`src/rtl/disp_7seg_mux_if.sv`:
```
// Host-side bundle for the multiplexed sensor display: conversion request,
// status/result, and the shared segment bus with its digit enables.
interface disp_7seg_mux_if #(
  parameter int DIGITS = 4
);
  logic                start;
  logic [1:0]          mode;
  logic [15:0]         data_in;
  logic                busy;
  logic                done;
  logic                error;
  logic signed [15:0]  value_x10;
  logic [7:0]          seg_out;
  logic [DIGITS-1:0]   an_out;

  // Requester side: issues start/mode/data and observes the display.
  modport master (
    output start, mode, data_in,
    input  busy, done, error, value_x10, seg_out, an_out
  );

  // Display controller side.
  modport slave (
    input  start, mode, data_in,
    output busy, done, error, value_x10, seg_out, an_out
  );
endinterface

```
`src/rtl/disp_7seg_mux.sv`:
```
// Sensor display controller: scales a raw 16-bit SHT4x sample to tenths of
// RH %, deg F or deg C, converts the magnitude to BCD one shift-add-3 step per
// cycle, and scans the result over DIGITS multiplexed 7-segment digits.
module disp_7seg_mux #(
  parameter int DIGITS     = 4,
  parameter int SCAN_DIV   = 100000,
  parameter bit SEG_ACT_LO = 1'b0
) (
  input  logic           clk100MHz,
  input  logic           rst,
  disp_7seg_mux_if.slave bus
);

  localparam int         CNT_W    = $clog2(SCAN_DIV);
  localparam int         IDX_W    = $clog2(DIGITS);
  localparam int         BCD_DIG  = 5;
  localparam logic [7:0] SEG_POL  = SEG_ACT_LO ? 8'hFF : 8'h00;
  localparam logic [7:0] SEG_DASH = 8'h40;
  localparam logic [7:0] SEG_DP   = 8'h80;

  typedef enum logic [2:0] {
    S_IDLE,
    S_SCALE,
    S_OFFSET,
    S_CONVERT,
    S_LOAD
  } state_t;

  // Segment pattern {g..a} for one decimal digit.
  function automatic logic [7:0] seg_code(input logic [3:0] d);
    case (d)
      4'd0:    seg_code = 8'h3F;
      4'd1:    seg_code = 8'h06;
      4'd2:    seg_code = 8'h5B;
      4'd3:    seg_code = 8'h4F;
      4'd4:    seg_code = 8'h66;
      4'd5:    seg_code = 8'h6D;
      4'd6:    seg_code = 8'h7D;
      4'd7:    seg_code = 8'h07;
      4'd8:    seg_code = 8'h7F;
      4'd9:    seg_code = 8'h6F;
      default: seg_code = 8'h00;
    endcase
  endfunction

  // Conversion datapath and FSM state.
  state_t              state_q, state_d;
  logic [1:0]          mode_q, mode_d;
  logic [15:0]         data_q, data_d;
  logic [27:0]         prod_q, prod_d;
  logic signed [15:0]  value_q, value_d;
  logic                sign_q, sign_d;
  logic [15:0]         bin_q, bin_d;
  logic [19:0]         bcd_q, bcd_d;
  logic [3:0]          iter_q, iter_d;
  logic signed [15:0]  value_x10_q, value_x10_d;
  logic                busy_q, busy_d;
  logic                done_q, done_d;
  logic                error_q, error_d;
  logic [7:0]          disp_q [DIGITS];
  logic [7:0]          disp_d [DIGITS];

  // Scan state.
  logic [CNT_W-1:0]    cnt_q, cnt_d;
  logic [IDX_W-1:0]    idx_q, idx_d;
  logic [DIGITS-1:0]   an_q, an_d;
  logic [7:0]          seg_q, seg_d;

  // Per-mode scale factor and offset; mode 11 uses zero for both so the
  // arithmetic path naturally produces a zero result.
  logic [11:0]         k_sel;
  logic [15:0]         o_sel;

  // Scale/offset constants for the captured mode.
  always_comb begin
    // NOTE: every always_comb output gets a default first so no path can
    // leave it unassigned and infer a latch.
    k_sel = 12'd0;
    o_sel = 16'd0;
    case (mode_q)
      2'b00:   begin k_sel = 12'd1250; o_sel = 16'd60;  end
      2'b01:   begin k_sel = 12'd3150; o_sel = 16'd490; end
      2'b10:   begin k_sel = 12'd1750; o_sel = 16'd450; end
      default: begin k_sel = 12'd0;    o_sel = 16'd0;   end
    endcase
  end

  // Segment codes for the finished conversion, consumed in LOAD.
  logic [7:0] codes [DIGITS];
  logic       ovf;
  int         avail;

  // Sign, overflow and leading-zero blanking applied to the BCD result.
  always_comb begin
    avail = sign_q ? DIGITS - 1 : DIGITS;
    ovf   = 1'b0;
    for (int n = 0; n < BCD_DIG; n++) begin
      if (n >= avail && bcd_q[4*n +: 4] != 4'd0) ovf = 1'b1;
    end
    for (int i = 0; i < DIGITS; i++) begin
      if (mode_q == 2'b11 || ovf) begin
        codes[i] = SEG_DASH;
      end else if (sign_q && i == DIGITS - 1) begin
        codes[i] = SEG_DASH;
      end else if (i >= 2 && (bcd_q >> (4 * i)) == 20'd0) begin
        codes[i] = 8'h00;
      end else begin
        codes[i] = seg_code(bcd_q[4*i +: 4]) | ((i == 1) ? SEG_DP : 8'h00);
      end
    end
  end

  logic signed [15:0] diff_v;
  logic [19:0]        bcd_adj;

  // Next-state logic for the conversion FSM and its datapath.
  always_comb begin
    state_d     = state_q;
    mode_d      = mode_q;
    data_d      = data_q;
    prod_d      = prod_q;
    value_d     = value_q;
    sign_d      = sign_q;
    bin_d       = bin_q;
    bcd_d       = bcd_q;
    iter_d      = iter_q;
    value_x10_d = value_x10_q;
    error_d     = error_q;
    done_d      = 1'b0;
    disp_d      = disp_q;
    diff_v      = $signed({4'b0000, prod_q[27:16]}) - $signed(o_sel);
    bcd_adj     = bcd_q;
    for (int n = 0; n < BCD_DIG; n++) begin
      if (bcd_q[4*n +: 4] >= 4'd5) bcd_adj[4*n +: 4] = bcd_q[4*n +: 4] + 4'd3;
    end

    case (state_q)
      S_IDLE: begin
        if (bus.start) begin
          mode_d  = bus.mode;
          data_d  = bus.data_in;
          state_d = S_SCALE;
        end
      end
      S_SCALE: begin
        prod_d  = 28'(k_sel) * 28'(data_q);
        state_d = S_OFFSET;
      end
      S_OFFSET: begin
        value_d = diff_v;
        sign_d  = diff_v[15];
        bin_d   = diff_v[15] ? 16'(-diff_v) : 16'(diff_v);
        bcd_d   = 20'd0;
        iter_d  = 4'd0;
        state_d = S_CONVERT;
      end
      S_CONVERT: begin
        {bcd_d, bin_d} = {bcd_adj[18:0], bin_q, 1'b0};
        iter_d         = iter_q + 4'd1;
        if (iter_q == 4'd15) state_d = S_LOAD;
      end
      S_LOAD: begin
        disp_d      = codes;
        value_x10_d = value_q;
        error_d     = (mode_q == 2'b11);
        done_d      = 1'b1;
        state_d     = S_IDLE;
      end
      default: state_d = S_IDLE;
    endcase

    busy_d = (state_d != S_IDLE);
  end

  // Conversion FSM registers and registered status outputs.
  always_ff @(posedge clk100MHz or posedge rst) begin
    if (rst) begin
      state_q     <= S_IDLE;
      mode_q      <= 2'b00;
      data_q      <= 16'd0;
      prod_q      <= 28'd0;
      value_q     <= 16'sd0;
      sign_q      <= 1'b0;
      bin_q       <= 16'd0;
      bcd_q       <= 20'd0;
      iter_q      <= 4'd0;
      value_x10_q <= 16'sd0;
      busy_q      <= 1'b0;
      done_q      <= 1'b0;
      error_q     <= 1'b0;
      // NOTE: the display array is a few flops, not a RAM, so it is reset
      // to blank along with everything else.
      disp_q      <= '{default: 8'h00};
    end else begin
      // NOTE: state is updated with non-blocking assignments so every flop
      // samples the pre-edge values regardless of statement order.
      state_q     <= state_d;
      mode_q      <= mode_d;
      data_q      <= data_d;
      prod_q      <= prod_d;
      value_q     <= value_d;
      sign_q      <= sign_d;
      bin_q       <= bin_d;
      bcd_q       <= bcd_d;
      iter_q      <= iter_d;
      value_x10_q <= value_x10_d;
      busy_q      <= busy_d;
      done_q      <= done_d;
      error_q     <= error_d;
      disp_q      <= disp_d;
    end
  end

  // Free-running digit scan: dwell counter, digit index, registered drive.
  always_comb begin
    cnt_d = cnt_q + CNT_W'(1);
    idx_d = idx_q;
    if (cnt_q == CNT_W'(SCAN_DIV - 1)) begin
      cnt_d = '0;
      idx_d = (idx_q == IDX_W'(DIGITS - 1)) ? '0 : idx_q + IDX_W'(1);
    end
    an_d  = ~(DIGITS'(1) << idx_q);
    seg_d = disp_q[idx_q] ^ SEG_POL;
  end

  // Scan registers; outputs lag the index by one edge so the first edge
  // after reset already drives digit 0.
  always_ff @(posedge clk100MHz or posedge rst) begin
    if (rst) begin
      cnt_q <= '0;
      idx_q <= '0;
      an_q  <= '1;
      seg_q <= SEG_POL;
    end else begin
      cnt_q <= cnt_d;
      idx_q <= idx_d;
      an_q  <= an_d;
      seg_q <= seg_d;
    end
  end

  assign bus.busy      = busy_q;
  assign bus.done      = done_q;
  assign bus.error     = error_q;
  assign bus.value_x10 = value_x10_q;
  assign bus.seg_out   = seg_q;
  assign bus.an_out    = an_q;

endmodule

```
`src/flat_wrapper.sv`:
```
// flat-port wrapper written by rule: the top's interface ports become plain ports
module disp_7seg_mux_flat 
#(
  parameter int DIGITS     = 4,
  parameter int SCAN_DIV   = 100000,
  parameter bit SEG_ACT_LO = 1'b0
)
  (clk100MHz, rst, bus_start, bus_mode, bus_data_in, bus_busy, bus_done, bus_error, bus_value_x10, bus_seg_out, bus_an_out);
  disp_7seg_mux_if #(.DIGITS(DIGITS)) bus_i ();
  input  logic clk100MHz;
  input  logic rst;
  input wire logic [$bits(bus_i.start)-1:0] bus_start;
  input wire logic [$bits(bus_i.mode)-1:0] bus_mode;
  input wire logic [$bits(bus_i.data_in)-1:0] bus_data_in;
  output wire logic [$bits(bus_i.busy)-1:0] bus_busy;
  output wire logic [$bits(bus_i.done)-1:0] bus_done;
  output wire logic [$bits(bus_i.error)-1:0] bus_error;
  output wire logic [$bits(bus_i.value_x10)-1:0] bus_value_x10;
  output wire logic [$bits(bus_i.seg_out)-1:0] bus_seg_out;
  output wire logic [$bits(bus_i.an_out)-1:0] bus_an_out;
  assign bus_i.start = bus_start;
  assign bus_i.mode = bus_mode;
  assign bus_i.data_in = bus_data_in;
  assign bus_busy = bus_i.busy;
  assign bus_done = bus_i.done;
  assign bus_error = bus_i.error;
  assign bus_value_x10 = bus_i.value_x10;
  assign bus_seg_out = bus_i.seg_out;
  assign bus_an_out = bus_i.an_out;
  disp_7seg_mux #(.DIGITS(DIGITS), .SCAN_DIV(SCAN_DIV), .SEG_ACT_LO(SEG_ACT_LO)) u_core (.clk100MHz(clk100MHz), .rst(rst), .bus(bus_i));
endmodule
```
`config.mk`:
```
export PLATFORM = asap7
export DESIGN_NAME = disp_7seg_mux_flat
export DESIGN_NICKNAME = d
export VERILOG_FILES = /design/src/rtl/disp_7seg_mux_if.sv /design/src/rtl/disp_7seg_mux.sv /design/src/flat_wrapper.sv
export SDC_FILE = /design/constraint.sdc
export NUM_CORES = 1
export LEC_CHECK = 0
export ABC_AREA = 1
export BUFFER_PORTS_ARGS = -buffer_cell BUFx4_ASAP7_75t_R
export CORE_UTILIZATION = 30
export CORNER = WC
export CTS_CLUSTER_SIZE = 20
export DETAILED_ROUTE_END_ITERATION = 10
export HOLD_SLACK_MARGIN = 8.0
export SYNTH_ARGS = -nofsm -noshare
export SYNTH_HDL_FRONTEND = slang
export SYNTH_SLANG_ARGS = --single-unit
export TNS_END_PERCENT = 50
```
`constraint.sdc`:
```
# times in ps, capacitances in fF
create_clock -name clk100MHz -period 2880 [get_ports clk100MHz]
set_clock_uncertainty 10 [all_clocks]
set_input_delay 576 -clock clk100MHz [delete_from_list [all_inputs] [get_ports clk100MHz]]
set_output_delay 576 -clock clk100MHz [all_outputs]
set_load 5 [all_outputs]
```
`asap7_excerpts/config.mk`:
```
# Excerpt of asap7/config.mk
# A value set with ?= is a default, which the design's own settings replace.
export DONT_USE_CELLS          = *x1p*_ASAP7* *xp*_ASAP7*
export DONT_USE_CELLS          += SDF* ICG*
export PLACE_DENSITY ?= 0.60
export MIN_ROUTING_LAYER       ?= M2
export MIN_CLK_ROUTING_LAYER   ?= M4
export MAX_ROUTING_LAYER       ?= M7
```
`asap7_excerpts/tech.lef`:
```
# Excerpt of asap7/lef/asap7_tech_1x_201209.lef
LAYER M2
  TYPE ROUTING ;
  DIRECTION HORIZONTAL ;
  WIDTH 0.018 ;
  PITCH 0.045 0.036 ;
END M2
LAYER M3
  TYPE ROUTING ;
  DIRECTION VERTICAL ;
  PITCH 0.036 ;
  WIDTH 0.018 ;
END M3
LAYER M4
  TYPE ROUTING ;
  DIRECTION HORIZONTAL ;
  PITCH 0.048 ;
  WIDTH 0.024 ;
END M4
LAYER M5
  TYPE ROUTING ;
  DIRECTION VERTICAL ;
  PITCH 0.048 ;
  WIDTH 0.024 ;
END M5
LAYER M6
  TYPE ROUTING ;
  DIRECTION HORIZONTAL ;
  PITCH 0.064 ;
  WIDTH 0.032 ;
END M6
LAYER M7
  TYPE ROUTING ;
  DIRECTION VERTICAL ;
  PITCH 0.064 ;
  WIDTH 0.032 ;
  TYPE ROUTING ;
  DIRECTION VERTICAL ;
END M7
# Excerpt of asap7/lef/asap7sc7p5t_28_R_1x_220121a.lef
SITE asap7sc7p5t
  CLASS CORE ;
  SIZE 0.054 BY 0.270 ;
END asap7sc7p5t
```
`asap7_excerpts/setRC.tcl`:
```
# Excerpt of asap7/setRC.tcl
# Resistance in kohm and capacitance in fF, per um of wire. Final timing uses extracted values instead.
set_layer_rc -layer M2 -resistance 4.62311E-02 -capacitance 1.84542E-01
set_layer_rc -layer M3 -resistance 3.63251E-02 -capacitance 1.53955E-01
set_layer_rc -layer M4 -resistance 2.03083E-02 -capacitance 1.89434E-01
set_layer_rc -layer M5 -resistance 1.93005E-02 -capacitance 1.71593E-01
set_layer_rc -layer M6 -resistance 1.18619E-02 -capacitance 1.76146E-01
set_layer_rc -layer M7 -resistance 1.25311E-02 -capacitance 1.47030E-01
set_wire_rc -signal -resistance 3.23151E-02 -capacitance 1.73323E-01
set_wire_rc -clock -resistance 5.13971E-02 -capacitance 1.44549E-01
```
`asap7_excerpts/cells.lib`:
```
/* Excerpt of the cell library that the flow read, with its values unchanged. It holds, for a
   selection of cell families, the type with the most total area after synthesis of run 1. It also
   covers part of the worst setup path after synthesis of run 1. Delay tables are given for some
   arcs of that path, cut to the rows and columns near its slews and loads. Of an arc's conditions,
   only those that set its delay on the path are kept. Further tables are examples, with their first
   few index points only. All files have the units and conditions of the first. Other cells,
   attributes and tables are omitted. */
/* asap7/lib/NLDM/asap7sc7p5t_INVBUF_RVT_SS_nldm_220122.lib.gz */
library (asap7sc7p5t_INVBUF_RVT_SS_nldm_211120) {
  delay_model : table_lookup;
  capacitive_load_unit (1,ff);
  leakage_power_unit : "1pW";
  time_unit : "1ps";
  voltage_unit : "1V";
  nom_temperature : 100;
  nom_voltage : 0.63;
  operating_conditions (PVT_0P63V_100C) {
    process : 1;
    temperature : 100;
    voltage : 0.63;
  }
  lu_table_template (delay_template_7x7_x1) {
    variable_1 : input_net_transition;
    variable_2 : total_output_net_capacitance;
  }
  cell (BUFx3_ASAP7_75t_R) {
    area : 0.08748;
    pin (Y) {
      direction : output;
      function : "A";
      timing () {
        related_pin : "A";
        timing_sense : positive_unate;
        timing_type : combinational;
        cell_rise (delay_template_7x7_x1) {
          index_1 ("40, 80");
          index_2 ("5.76, 11.52");
          values ( \
            "44.2903, 56.9299", \
            "54.324, 67.0602" \
          );
        }
      }
    }
    pin (A) {
      direction : input;
      capacitance : 0.587707;
    }
  }
}
/* asap7/lib/NLDM/asap7sc7p5t_OA_RVT_SS_nldm_211120.lib.gz */
library (asap7sc7p5t_OA_RVT_SS_nldm_211120) {
  lu_table_template (delay_template_7x7_x1) {
    variable_1 : input_net_transition;
    variable_2 : total_output_net_capacitance;
  }
  cell (OAI21x1_ASAP7_75t_R) {
    area : 0.11664;
    pin (Y) {
      direction : output;
      function : "(!A1 * !A2) + (!B)";
      timing () {
        related_pin : "A1";
        timing_sense : negative_unate;
        timing_type : combinational;
        cell_rise (delay_template_7x7_x1) {
          index_1 ("10, 20");
          index_2 ("0.72, 1.44, 2.88");
          values ( \
            "16.5229, 21.1769, 30.4519", \
            "19.5484, 24.2141, 33.5061" \
          );
        }
      }
    }
    pin (A1) {
      direction : input;
      capacitance : 1.02824;
    }
    pin (A2) {
      direction : input;
      capacitance : 0.874367;
    }
    pin (B) {
      direction : input;
      capacitance : 1.16756;
    }
  }
}
/* asap7/lib/NLDM/asap7sc7p5t_SEQ_RVT_SS_nldm_220123.lib */
library (asap7sc7p5t_SEQ_RVT_SS_nldm_220123) {
  power_lut_template (passive_power_template_7x1) {
    variable_1 : input_transition_time;
  }
  cell (DFFASRHQNx1_ASAP7_75t_R) {
    area : 0.37908;
    leakage_power () {
      value : 4004.39;
    }
    pin (QN) {
      direction : output;
      function : "IQN";
    }
    pin (CLK) {
      direction : input;
      capacitance : 0.433982;
      internal_power () {
        when : "(!D * !RESETN * !SETN * !QN)";
        rise_power (passive_power_template_7x1) {
          index_1 ("5, 10");
          values ( \
            "0.212268, 0.210696" \
          );
        }
      }
    }
    pin (D) {
      direction : input;
      capacitance : 0.527811;
    }
    pin (RESETN) {
      direction : input;
      capacitance : 0.704025;
    }
    pin (SETN) {
      direction : input;
      capacitance : 1.02641;
    }
    ff (IQN,IQNN) {
      clear : "!SETN";
      clocked_on : "CLK";
      next_state : "!D";
      preset : "!RESETN";
    }
  }
}
/* asap7/lib/NLDM/asap7sc7p5t_SIMPLE_RVT_SS_nldm_211120.lib.gz */
library (asap7sc7p5t_SIMPLE_RVT_SS_nldm_211120) {
  lu_table_template (delay_template_7x7_x1) {
    variable_1 : input_net_transition;
    variable_2 : total_output_net_capacitance;
  }
  cell (FAx1_ASAP7_75t_R) {
    area : 0.20412;
    leakage_power () {
      value : 2874.07;
    }
    pin (CON) {
      direction : output;
      function : "(!A * !B) + (!A * !CI) + (!B * !CI)";
    }
    pin (SN) {
      direction : output;
      function : "(A * B * !CI) + (A * !B * CI) + (!A * B * CI) + (!A * !B * !CI)";
      timing () {
        related_pin : "CON";
        timing_sense : negative_unate;
        timing_type : combinational_fall;
        when : "(A * B * !CI)";
        cell_fall (delay_template_7x7_x1) {
          index_1 ("20, 40, 80, 160");
          index_2 ("0.72, 1.44");
          values ( \
            "18.0133, 22.9981", \
            "24.0216, 30.1571", \
            "32.0357, 40.5144", \
            "42.3928, 54.2927" \
          );
        }
      }
    }
    pin (A) {
      direction : input;
      capacitance : 1.68142;
    }
    pin (B) {
      direction : input;
      capacitance : 1.83977;
    }
    pin (CI) {
      direction : input;
      capacitance : 1.3961;
    }
  }
  cell (NAND2x2_ASAP7_75t_R) {
    area : 0.1458;
    pin (Y) {
      direction : output;
      function : "(!A) + (!B)";
      timing () {
        related_pin : "A";
        timing_sense : negative_unate;
        timing_type : combinational;
        cell_rise (delay_template_7x7_x1) {
          index_1 ("20, 40, 80");
          index_2 ("2.88, 5.76");
          values ( \
            "24.9434, 34.3372", \
            "32.4294, 42.0363", \
            "43.7543, 56.1302" \
          );
        }
      }
    }
    pin (A) {
      direction : input;
      capacitance : 1.79122;
    }
    pin (B) {
      direction : input;
      capacitance : 1.91095;
    }
  }
  cell (NOR2x1_ASAP7_75t_R) {
    area : 0.08748;
    leakage_power () {
      value : 1352.53;
    }
    pin (Y) {
      direction : output;
      function : "(!A * !B)";
      timing () {
        related_pin : "A";
        timing_sense : negative_unate;
        timing_type : combinational;
        cell_fall (delay_template_7x7_x1) {
          index_1 ("40, 80, 160");
          index_2 ("0.72, 1.44, 2.88");
          values ( \
            "23.6587, 28.3449, 35.9602", \
            "32.5823, 38.8807, 49.1963", \
            "45.3184, 54.0087, 68.5181" \
          );
        }
      }
    }
    pin (A) {
      direction : input;
      capacitance : 0.940205;
    }
    pin (B) {
      direction : input;
      capacitance : 0.955654;
    }
  }
}
```
Use of the excerpt's cells after synthesis of run 1
- instances and area (cell type ; number ; area of all instances (um^2)):
    DFFASRHQNx1 ; 162 ; 61.411
    FAx1 ; 71 ; 14.493
    NOR2x1 ; 164 ; 14.347
    OAI21x1 ; 43 ; 5.016
    NAND2x2 ; 5 ; 0.729
    BUFx3 ; 1 ; 0.087
    types not in the excerpt (39) ; 1058 ; 94.245
    all cells ; 1504 ; 190.327

Cell delays on the worst setup path before layout of run 1
Ideal clock, no wire load.
- path type: register to register
- launch clock arrival: 0.0 ps
- arcs (cell type ; timing arc ; transitions ; slew at the input (ps) ; output load (fF) ; arc delay (ps) ; output arrival (ps)):
    DFFASRHQNx1 ; CLK to QN ; rise to fall ; 0.0 ; 2.96 ; 102.6 ; 102.6
    BUFx6f ; A to Y ; fall to fall ; 60.8 ; 9.19 ; 48.0 ; 150.6
    NAND2x2 ; A to Y ; fall to rise ; 24.2 ; 5.20 ; 34.1 ; 184.7
    BUFx3 ; A to Y ; rise to rise ; 48.5 ; 8.67 ; 52.8 ; 237.5
    INVx1 ; A to Y ; rise to fall ; 47.4 ; 1.86 ; 27.8 ; 265.3
    BUFx2 ; A to Y ; fall to fall ; 29.6 ; 6.34 ; 50.3 ; 315.6
    NAND2x1 ; B to Y ; fall to rise ; 38.4 ; 1.68 ; 30.5 ; 346.1
    FAx1 ; A to SN ; rise to fall ; 46.3 ; 1.84 ; 103.1 ; 449.2
    FAx1 ; B to CON ; fall to rise ; 70.4 ; 0.58 ; 47.7 ; 496.9
    FAx1 ; CON to SN ; rise to fall ; 61.9 ; 0.58 ; 26.9 ; 523.9
    INVx1 ; A to Y ; fall to rise ; 44.4 ; 1.84 ; 30.8 ; 554.6
    FAx1 ; B to SN ; rise to fall ; 37.6 ; 0.58 ; 61.6 ; 616.2
    (+3 left out) ; -- ; -- ; -- ; -- ; -- ; --
    FAx1 ; B to SN ; rise to rise ; 35.4 ; 1.84 ; 90.4 ; 824.2
    NOR2x1 ; A to Y ; rise to fall ; 104.1 ; 1.62 ; 44.9 ; 869.1
    INVx1 ; A to Y ; fall to rise ; 45.0 ; 1.02 ; 23.9 ; 893.0
    AND4x1 ; C to Y ; rise to rise ; 27.9 ; 1.02 ; 50.2 ; 943.2
    AND2x2 ; B to Y ; rise to rise ; 27.5 ; 0.58 ; 31.8 ; 975.0
    INVx1 ; A to Y ; rise to fall ; 12.9 ; 1.02 ; 12.5 ; 987.5
    OAI21x1 ; A1 to Y ; fall to rise ; 13.8 ; 2.18 ; 27.1 ; 1014.6
    AOI21x1 ; A2 to Y ; rise to fall ; 43.7 ; 2.37 ; 27.9 ; 1042.5
    INVx1 ; A to Y ; fall to rise ; 34.1 ; 0.89 ; 20.1 ; 1062.6
    AOI21x1 ; A2 to Y ; rise to fall ; 23.3 ; 0.85 ; 16.0 ; 1078.5
    XOR2x2 ; A to Y ; fall to rise ; 21.2 ; 0.51 ; 49.0 ; 1127.6
    AO21x1 ; A1 to Y ; rise to rise ; 13.8 ; 0.53 ; 25.3 ; 1152.9
- arrival time: 1152.9 ps
- required time: 2835.2 ps
- setup slack: 1682.3 ps

==> results by group, run 1 <==
Run status
  • Status: finished clean

Yosys
  • Library cells used by synthesis: 45
  • Cell count after synthesis: 1,504
  • Yosys warnings: 1
  • Fraction of registers with async set or reset after synthesis: 100%
  • Sequential share of the synthesized area: 32.3%
  • Mean post-synth cell area: 0.127 um^2
  • Area of the mapped netlist: about 190 um^2
  • Top FF cell, synth: DFFASRHQNx1
  • #FFs+latches synth: approximately 160

Detailed routing
  • Final wirelength: 3610 um
  • 1st-iter DRT viols: 398
  • Routed vias/inst: about 6.6
  • Wirelength per Cell: around 1.9 um
  • Total iterations of the first detailed-routing run: 4
  • Routed Antenna Nets: 0
  • Routed vias: around 12,000
  • DRC violations left: 0

STA
  • Final hold viol count: 0
  • Minimum clock period: 1364 ps
  • Final setup viols: 0
  • Max-slew violation count: 0
  • Setup TNS: 0 ps
  • Pin slew with the least headroom to its limit: about 250 ps
  • RSZ-0062 raised after global routing: no
  • Max_slew headroom: ~21%
  • Fmax: 733 MHz
  • Final worst-path cycle share: 47.4%
  • Setup ws final: 1516 ps

Critical path
  • Endpoint type of the worst setup path: flip-flop
  • WP data required: 2951 ps
  • CP max FO: 17
  • CP startpoint kind: flip-flop
  • Critical Path AT: 1435 ps
  • CP Class: flip-flop to flip-flop

Finish
  • Synthesis-to-finish area growth: 10.7%
  • Sequential cell area: 61.4 um^2
  • Layout cell share with drive strength beyond 1: 18.8%
  • Multi-input logic area: 107 um^2
  • Final std cells w/o fill: ~1,900
  • # diodes: 0
  • Final design utilization: 33.8%
  • Nets@finish: 1,749
  • Fillers: approximately 2,900

Clock tree
  • Post-CTS Setup Bufs: 0
  • H-tree depth: 4
  • Hold buffer count at CTS: 0
  • Clock Tree Buf Depth: 2
  • Post_cts resized: 0
  • Num CTS Buffers: 17
  • CTS tree: built
  • Skew-Pair Late Insertion Delay: 122 ps
  • Reg clk slew, reported paths: 21 ps
  • Clk sinks: 162
  • Clock tree root driver cell: BUFx8

GRT
  • GRT overflow: 0
  • Overall global routing resource usage: 6.10%
  • Largest net degree at the start of global routing: 75
  • Vias in the first global route: 11,500
  • First-pass GRT wire length: just under 6000 um

Job
  • Max-Cap Viols: 0

Floorplanning
  • Die ar.: 739 um^2
  • Die W: 27.2 um
  • Initial core utilization: 30.5%
  • IO Count: 52
  • Die height: between 20 and 30 um
  • Core footprint: 624 um^2
  • Rows: roughly 90

Placement
  • IO buf count: 51
  • HPWL after detailed placement: approximately 2900 um
  • DP Worst Slack: 1533 ps
  • Gpl congestion: 0.587
  • # placed instances: between 1,500 and 2,000

Worst hold path
  • Worst min path class: flip-flop to flip-flop
==> critical path: stages (launching register included) <==
cell         delay (ps)
DFFASRHQNx1          83
BUFx2                89
NAND2x2             110
INVx1               106
NAND2x1              53
FAx1                114
FAx1                 86
INVx1                32
FAx1                 65
INVx1                30
FAx1                 64
INVx1                30
FAx1                 93
NOR2x1               48
INVx1                27
AND4x1               54
AND2x2               34
INVx1                13
OAI21x1              32
AOI21x1              31
INVx1                23
AOI21x1              17
XOR2x2               49
AO21x1               26
==> area by class of cell <==
class / count / share of cell area [%]
sequential: 162 / 29.1
clock buffer: 20 / 2.67
multi-input combinational: 927 / 51.0
inverter: 325 / 6.85
timing repair buffer: 62 / 2.87
clock inverter: 12 / 0.879
tap: 231 / 3.20
tie: 162 / 3.36
==> metrics by stage <==
step                      cell area [um^2]  hold WS, ps
after global routing                   211         76.1
after CTS                              211         73.3
after detailed placement               203         73.5
after floorplan                        197         69.3
after global placement                 203         71.7
final                                  211         72.6
==> state kept, by name, indices dropped and copies added (netlist names), 2 cells and up <==
signal                cells
u_core.cnt_q             17
u_core.prod_q            12
u_core.bus.seg_out        8
u_core.disp_q            29
u_core.iter_q             4
u_core.state_q            3
u_core.idx_q              2
u_core.mode_q             2
u_core.bin_q             16
u_core.bus.an_out         4
u_core.bcd_q             20
u_core.data_q            16
u_core.value_q           13
u_core.bus.value_x10     13
==> metal layers <==
layer	vias up	wire, um	track usage [%]
M7	-	0	0
M6	0	0	0
M5	0	68	1.53
M4	56	288	1.66
M3	572	1830	12.3
M2	7117	1430	14.3
M1	4726	-	-
==> Yosys cell counts, types with 3 or more instances <==
library cell	n	area, um^2
OA211x2	7	0.816
AOI21x1	39	4.55
NAND3x1	7	1.12
AO22x1	21	2.76
OAI21x1	43	5.02
MAJx2	3	0.394
INVx2	4	0.233
AO21x1	115	10.1
NOR2x1	164	14.3
INVx1	318	13.9
OR3x1	21	1.84
XOR2x2	87	14.0
AND4x1	4	0.408
AND3x1	58	5.07
FAx1	71	14.5
OR2x2	6	0.525
AOI22x1	7	1.02
AO221x1	24	3.50
AND2x2	46	4.02
XNOR2x2	27	4.33
NAND2x2	5	0.729
BUFx2	84	6.12
AO32x1	35	4.08
OAI22x1	15	2.19
DFFASRHQNx1	162	61.4
OA21x2	26	2.65
NAND2x1	82	7.17
==> path summary, 6_finish.rpt <==
kind	start	endpoint	slack (ps)	cells after the start
max	u_core.mode_q[1]	u_core.prod_q[24]	1516	23
min	u_core.cnt_q[0]	u_core.cnt_q[0]	73	0
max reg2reg	u_core.mode_q[1]	u_core.prod_q[24]	1516	23
min reg2reg	u_core.cnt_q[0]	u_core.cnt_q[0]	73	0
max in group asynchronous	rst	u_core.bus.an_out[3]	2051	3
min in group asynchronous	rst	u_core.data_q[0]	508	2
==> cells in the final DEF (no fill, tap or decap), drive strengths merged <==
cell type	n
CKINVDC	2
OA21	26
AOI22	7
NAND2	87
NOR3	1
NAND3	8
INV	335
OR5	1
OR3	21
OR2	6
OA211	7
AND5	2
AO22	21
AND4	4
AND2	46
AND3	58
DFFASRHQN	162
OAI21	43
AO21	116
OA22	1
AOI21	39
NOR2	165
XNOR2	28
BUF	82
AOI221	2
XOR2	88
FA	71
OAI22	15
MAJ	3
AO221	24
AO32	35
AOI211	2
TIEHI	162
==> cell families after synthesis <==
group | synth area share [%]
buffers and inverters | 11.2
and+or+nand+nor | 19.1
AOI/OAI and AO/OA | 19.8
DFF | 32.3
xor gates and xnor gates | 9.79
adders and majority gates | 7.82
other | 0.0230
Power of run 1 is left out: the tool's default activity adds up to more than one toggle a clock period on the data nets, which glitch-free logic cannot reach.
==> inputs of run 2 (changes only) <==
==> constraint.sdc (replaced) <==
# times in ps, capacitances in fF
create_clock -name clk100MHz -period 1290 [get_ports clk100MHz]
set_clock_uncertainty 10 [all_clocks]
set_input_delay 258 -clock clk100MHz [delete_from_list [all_inputs] [get_ports clk100MHz]]
set_output_delay 258 -clock clk100MHz [all_outputs]
set_load 5 [all_outputs]
==> results by group, run 2 (same netlist as run 1, synthesis figures left out) <==
Finish
  • Most frequent cells in the layout: INVx1, NOR2x1, DFFASRHQNx1, TIEHIx1, AO21x1
  • Biggest register: u_core.disp_q
  • Layout cell share with drive strength beyond 1: 19.6%
  • Nets@finish: around 1,800
  • Final std cells w/o fill: 1,917
  • Most common cell after layout, fill and taps aside: INVx1
  • Top flop regs: u_core.disp_q: 29 flops, u_core.bcd_q: 20 flops, u_core.cnt_q: 17 flops
  • Synthesis-to-finish area growth: 11.7%
  • Fillers: 2,899
  • # diodes: 0
  • Max reg flops: 29
  • Final Instance Area: ~210 um^2

Critical path
  • Endpoint type of the worst setup path: flip-flop
  • Slowest cell on crit path: FAx1
  • Crit-path max cell delay: 111 ps
  • R2R Setup Slk: 57 ps
  • FF-to-FF Start: u_core.mode_q[0]
  • WP data required: 1362 ps
  • Worst reg-to-reg path cell count: 22
  • Worst path depth: 22
  • CP Class: flip-flop to flip-flop
  • Most used cell, CP: INVx1
  • Top delay family on crit path: adder cells
  • CP max FO: 16
  • CP Cell Sequence: BUFx3, NAND2x2, INVx1, NAND2x1, FAx1, FAx1, INVx1, FAx1, INVx1, FAx1, INVx1, FAx1, XOR2x2, AND2x2, AO221x1, INVx1, OAI21x1, AOI21x1, INVx1, AOI21x1, XOR2x2, AO21x1
  • CP startpoint: u_core.mode_q[0]
  • CP startpoint kind: flip-flop
  • Critical path capture point: u_core.prod_q[24]
  • Critical Path AT: 1305 ps
  • Worst r2r dst: u_core.prod_q[24]
  • Critical path buffers and inverters: 7

STA
  • Minimum clock period: 1233 ps
  • Pin slew with the least headroom to its limit: ~250 ps
  • Max_slew headroom: between 20% and 30%
  • RSZ-0062 raised after global routing: no
  • Setup TNS: 0 ps
  • Setup ws final: 57.2 ps
  • Max-slew violation count: 0
  • Final setup viols: 0
  • Final hold viol count: 0
  • Final worst-path cycle share: a little over nine tenths
  • Fmax: 811 MHz

Placement
  • IO buf count: 51
  • HPWL after detailed placement: ~2900 um
  • Placed instance area: 204 um^2
  • DP Worst Slack: about 55 ps
  • # placed instances: approximately 1,900
  • Gpl congestion: 0.569

Clock tree
  • CTS tree: built
  • Clock Tree Buf Depth: 2
  • Hold buffer count at CTS: 0
  • Skew-Pair Late Insertion Delay: 119 ps
  • Num CTS Buffers: 17
  • Clk sinks: 162
  • H-tree depth: 4
  • Reg clk slew, reported paths: 20 ps
  • Clock tree root driver cell: BUFx8

Floorplanning
  • Initial core utilization: 30.5%
  • Core footprint: 624 um^2
  • IO Count: 52
  • Die W: 27.2 um
  • Die height: 27.2 um
  • Die ar.: between 700 and 800 um^2
  • Rows: 92

GRT
  • First-pass GRT wire length: 5870 um
  • Vias in the first global route: 11,700
  • GRT overflow: 0
  • Largest net degree at the start of global routing: 75
  • Overall global routing resource usage: 6.12%

Worst hold path
  • Worst min path class: flip-flop to flip-flop

Detailed routing
  • DRC violations left: 0
  • Wire length on M4: just over 300 um
  • Total iterations of the first detailed-routing run: 5
  • Routed vias: 12,400
  • Top Metal Used: M5
  • M2 Routed Length: 1430 um
  • WL M3: 1810 um
  • Wirelength per Cell: 1.88 um
  • Routed vias/inst: roughly 6.5
  • Routed Antenna Nets: 0
  • 1st-iter DRT viols: 326
  • Final wirelength: between 3000 and 4000 um

Run status
  • Status: finished clean

Job
  • Max-Cap Viols: 0
==> run 2: metal layers <==
metal  vias to the layer above  track usage, %
M7                           -               0
M4                          58            1.67
M5                           0            1.27
M2                        6988            14.5
M6                           0               0
M3                         578            12.4
M1                        4761               -
==> run 2: worst min-delay path by stage <==
stage                            startpoint           endpoint  slack [ps]  cells after the start
final                       u_core.cnt_q[0]    u_core.cnt_q[0]          73                      0
after global routing      u_core.disp_q[30]  u_core.disp_q[30]          76                      1
after CTS                   u_core.cnt_q[0]    u_core.cnt_q[0]          73                      0
after detailed placement    u_core.cnt_q[0]    u_core.cnt_q[0]          74                      0
after global placement      u_core.cnt_q[0]    u_core.cnt_q[0]          72                      0
after floorplan             u_core.cnt_q[0]    u_core.cnt_q[0]          69                      0
==> run 2: final cells by class <==
class	instances	area, um^2	share of cell area, %
repair buffers	78	7.32	3.44
tie cells	162	7.09	3.33
inverters	325	14.4	6.80
multi-input cells	927	107	50.5
clock inverters	12	2.39	1.12
flip-flops and latches	162	61.4	28.9
clock buffers	20	5.76	2.71
well taps	231	6.74	3.17
==> run 2: metrics by stage <==
stage,utilization (%),hold slack (ps)
2_1_floorplan,-,69.3
3_3_place_gp,32.7,71.6
3_5_place_dp,32.7,73.9
4_1_cts,34.0,73.1
5_1_grt,34.1,76.2
6_report,34.1,73.2
==> run 2: timing repair <==
| action | in CTS | in global routing |
|---|---|---|
| gates resized for setup | 0 | 1 |
| setup buffers | 0 | 7 |
| endpoints found under the setup margin | 0 | 2 |
Power of run 2 is left out for the same reason.
==> inputs of run 3 (changes only) <==
--- a/config.mk
+++ b/config.mk
@@ -12,6 +12,7 @@
 export CTS_CLUSTER_SIZE = 20
 export DETAILED_ROUTE_END_ITERATION = 10
 export HOLD_SLACK_MARGIN = 8.0
+export MAX_ROUTING_LAYER = M5
 export SYNTH_ARGS = -nofsm -noshare
 export SYNTH_HDL_FRONTEND = slang
 export SYNTH_SLANG_ARGS = --single-unit
==> results by group, run 3 (same netlist as run 1, synthesis figures left out) <==
GRT
  • Overall global routing resource usage: 8.04%
  • GRT overflow: 0
  • First-pass GRT wire length: 5940 um
  • Largest net degree at the start of global routing: 75
  • Vias in the first global route: 11,700

Finish
  • Synthesis-to-finish area growth: 11.6%
  • Nets@finish: 1,760
  • Most frequent cells in the layout: INVx1, NOR2x1, DFFASRHQNx1, TIEHIx1, AO21x1
  • Top flop regs: u_core.disp_q: 29 flops, u_core.bcd_q: 20 flops, u_core.cnt_q: 17 flops
  • Max reg flops: 29
  • Layout cell share with drive strength beyond 1: between 10% and 20%
  • Most common cell after layout, fill and taps aside: INVx1
  • Fillers: 2,896
  • Biggest register: u_core.disp_q
  • # diodes: 0

Clock tree
  • H-tree depth: 4
  • Skew-Pair Late Insertion Delay: around 120 ps
  • CTS tree: built
  • Clk sinks: 162
  • Num CTS Buffers: 17
  • Clock tree root driver cell: BUFx8
  • Clock Tree Buf Depth: 2
  • Reg clk slew, reported paths: 21 ps

Placement
  • HPWL after detailed placement: 2880 um
  • IO buf count: between 50 and 60
  • Gpl congestion: 0.637

Critical path
  • Critical Path AT: 1298 ps
  • CP Class: flip-flop to flip-flop
  • Critical path capture point: u_core.prod_q[24]
  • Worst path depth: 23
  • Slowest cell on crit path: FAx1
  • CP startpoint: u_core.mode_q[0]
  • R2R Setup Slk: 64 ps
  • FF-to-FF Start: u_core.mode_q[0]
  • CP Cell Sequence: BUFx3, NOR2x2, NOR2x1, INVx1, FAx1, FAx1, INVx1, FAx1, INVx1, FAx1, INVx1, FAx1, NOR2x1, INVx1, AND4x1, AND2x2, INVx1, OAI21x1, AOI21x1, INVx1, AOI21x1, XOR2x2, AO21x1
  • Critical path buffers and inverters: 8
  • CP max FO: 16
  • Worst reg-to-reg path cell count: 23
  • Endpoint type of the worst setup path: flip-flop
  • CP startpoint kind: flip-flop
  • Worst r2r dst: u_core.prod_q[24]
  • WP data required: 1362 ps
  • Crit-path max cell delay: approximately 110 ps
  • Most used cell, CP: INVx1
  • Top delay family on crit path: adder cells

Detailed routing
  • Final wirelength: 3610 um
  • Routed vias/inst: 6.54
  • Wirelength per Cell: 1.89 um
  • Routed Antenna Nets: 0
  • Routed vias: 12,500
  • 1st-iter DRT viols: 429
  • Total iterations of the first detailed-routing run: 6
  • DRC violations left: 0

Floorplanning
  • Core footprint: 624 um^2
  • Initial core utilization: 30.5%
  • Die ar.: between 700 and 800 um^2
  • IO Count: 52
  • Die W: 27.2 um
  • Rows: 92
  • Die height: around 27 um

STA
  • Pin slew with the least headroom to its limit: 295 ps
  • Max_slew headroom: slightly below 8%
  • Final hold viol count: 0
  • Final setup viols: 0
  • Max-slew violation count: 0
  • Setup TNS: 0 ps
  • Final worst-path cycle share: 95.0%
  • RSZ-0062 raised after global routing: no
  • Minimum clock period: 1226 ps
  • Fmax: 816 MHz

Worst hold path
  • Worst min path class: flip-flop to flip-flop

Job
  • Max-Cap Viols: 0

Run status
  • Status: finished clean
[run 3: timing repair]
item | 4_1_cts | 5_1_grt
gates resized for setup | 0 | 1
setup buffers | 0 | 2
endpoints found under the setup margin | 0 | 1
hold endpoints to repair | 0 | 0
hold buffers | 0 | 0
[run 3: layer usage]
layer  GRT usage (%)  up-vias  wire (um)
M1                 -     4751          -
M2              14.9     7109       1450
M3              12.4      576       1820
M4              1.49       64        278
M5              1.30        0         59
M6                 -        0          0
M7                 -        -          0
[run 3: area by class of cell]
| cell class | count | area, um^2 | share of cell area [%] |
|---|---|---|---|
| inverter | 325 | 14.4 | 6.80 |
| clock inverter | 13 | 2.74 | 1.29 |
| sequential | 162 | 61.4 | 28.9 |
| tap | 231 | 6.74 | 3.17 |
| clock buffer | 19 | 5.58 | 2.63 |
| tie | 162 | 7.09 | 3.34 |
| timing repair buffer | 73 | 6.93 | 3.26 |
| multi-input combinational | 927 | 107 | 50.6 |
[run 3: worst reg2reg max path: stages (launching register included)]
cell         delay, ps
DFFASRHQNx1        103
BUFx3               81
NOR2x2              75
NOR2x1              44
INVx1               31
FAx1               107
FAx1                85
INVx1               32
FAx1                64
INVx1               30
FAx1                64
INVx1               30
FAx1                84
NOR2x1              53
INVx1               22
AND4x1              54
AND2x2              35
INVx1               13
OAI21x1             29
AOI21x1             32
INVx1               22
AOI21x1             17
XOR2x2              49
AO21x1              26
[run 3: metrics by stage]
stage	hold slack [ps]	utilization, %	instances	setup WS [ps]	area [um^2]
after floorplan	69.3	-	1665	30.0	197
after global placement	71.6	32.7	1878	74.4	204
after detailed placement	73.7	32.7	1878	64.3	204
after CTS	68.0	34.0	1910	56.4	212
after global routing	72.3	34.1	1912	0.916	212
final	69.5	34.1	1912	63.9	212
[run 3: worst min-delay path by stage]
stage                     from              end  slack [ps]  cells after the start
4_1_cts        u_core.bin_q[7]  u_core.bin_q[8]          68                      1
3_5_place_dp   u_core.cnt_q[0]  u_core.cnt_q[0]          74                      0
6_report       u_core.bin_q[7]  u_core.bin_q[8]          69                      1
5_1_grt        u_core.bin_q[7]  u_core.bin_q[8]          72                      1
3_3_place_gp   u_core.cnt_q[0]  u_core.cnt_q[0]          72                      0
2_1_floorplan  u_core.cnt_q[0]  u_core.cnt_q[0]          69                      0
Power of run 3 is left out for the same reason.
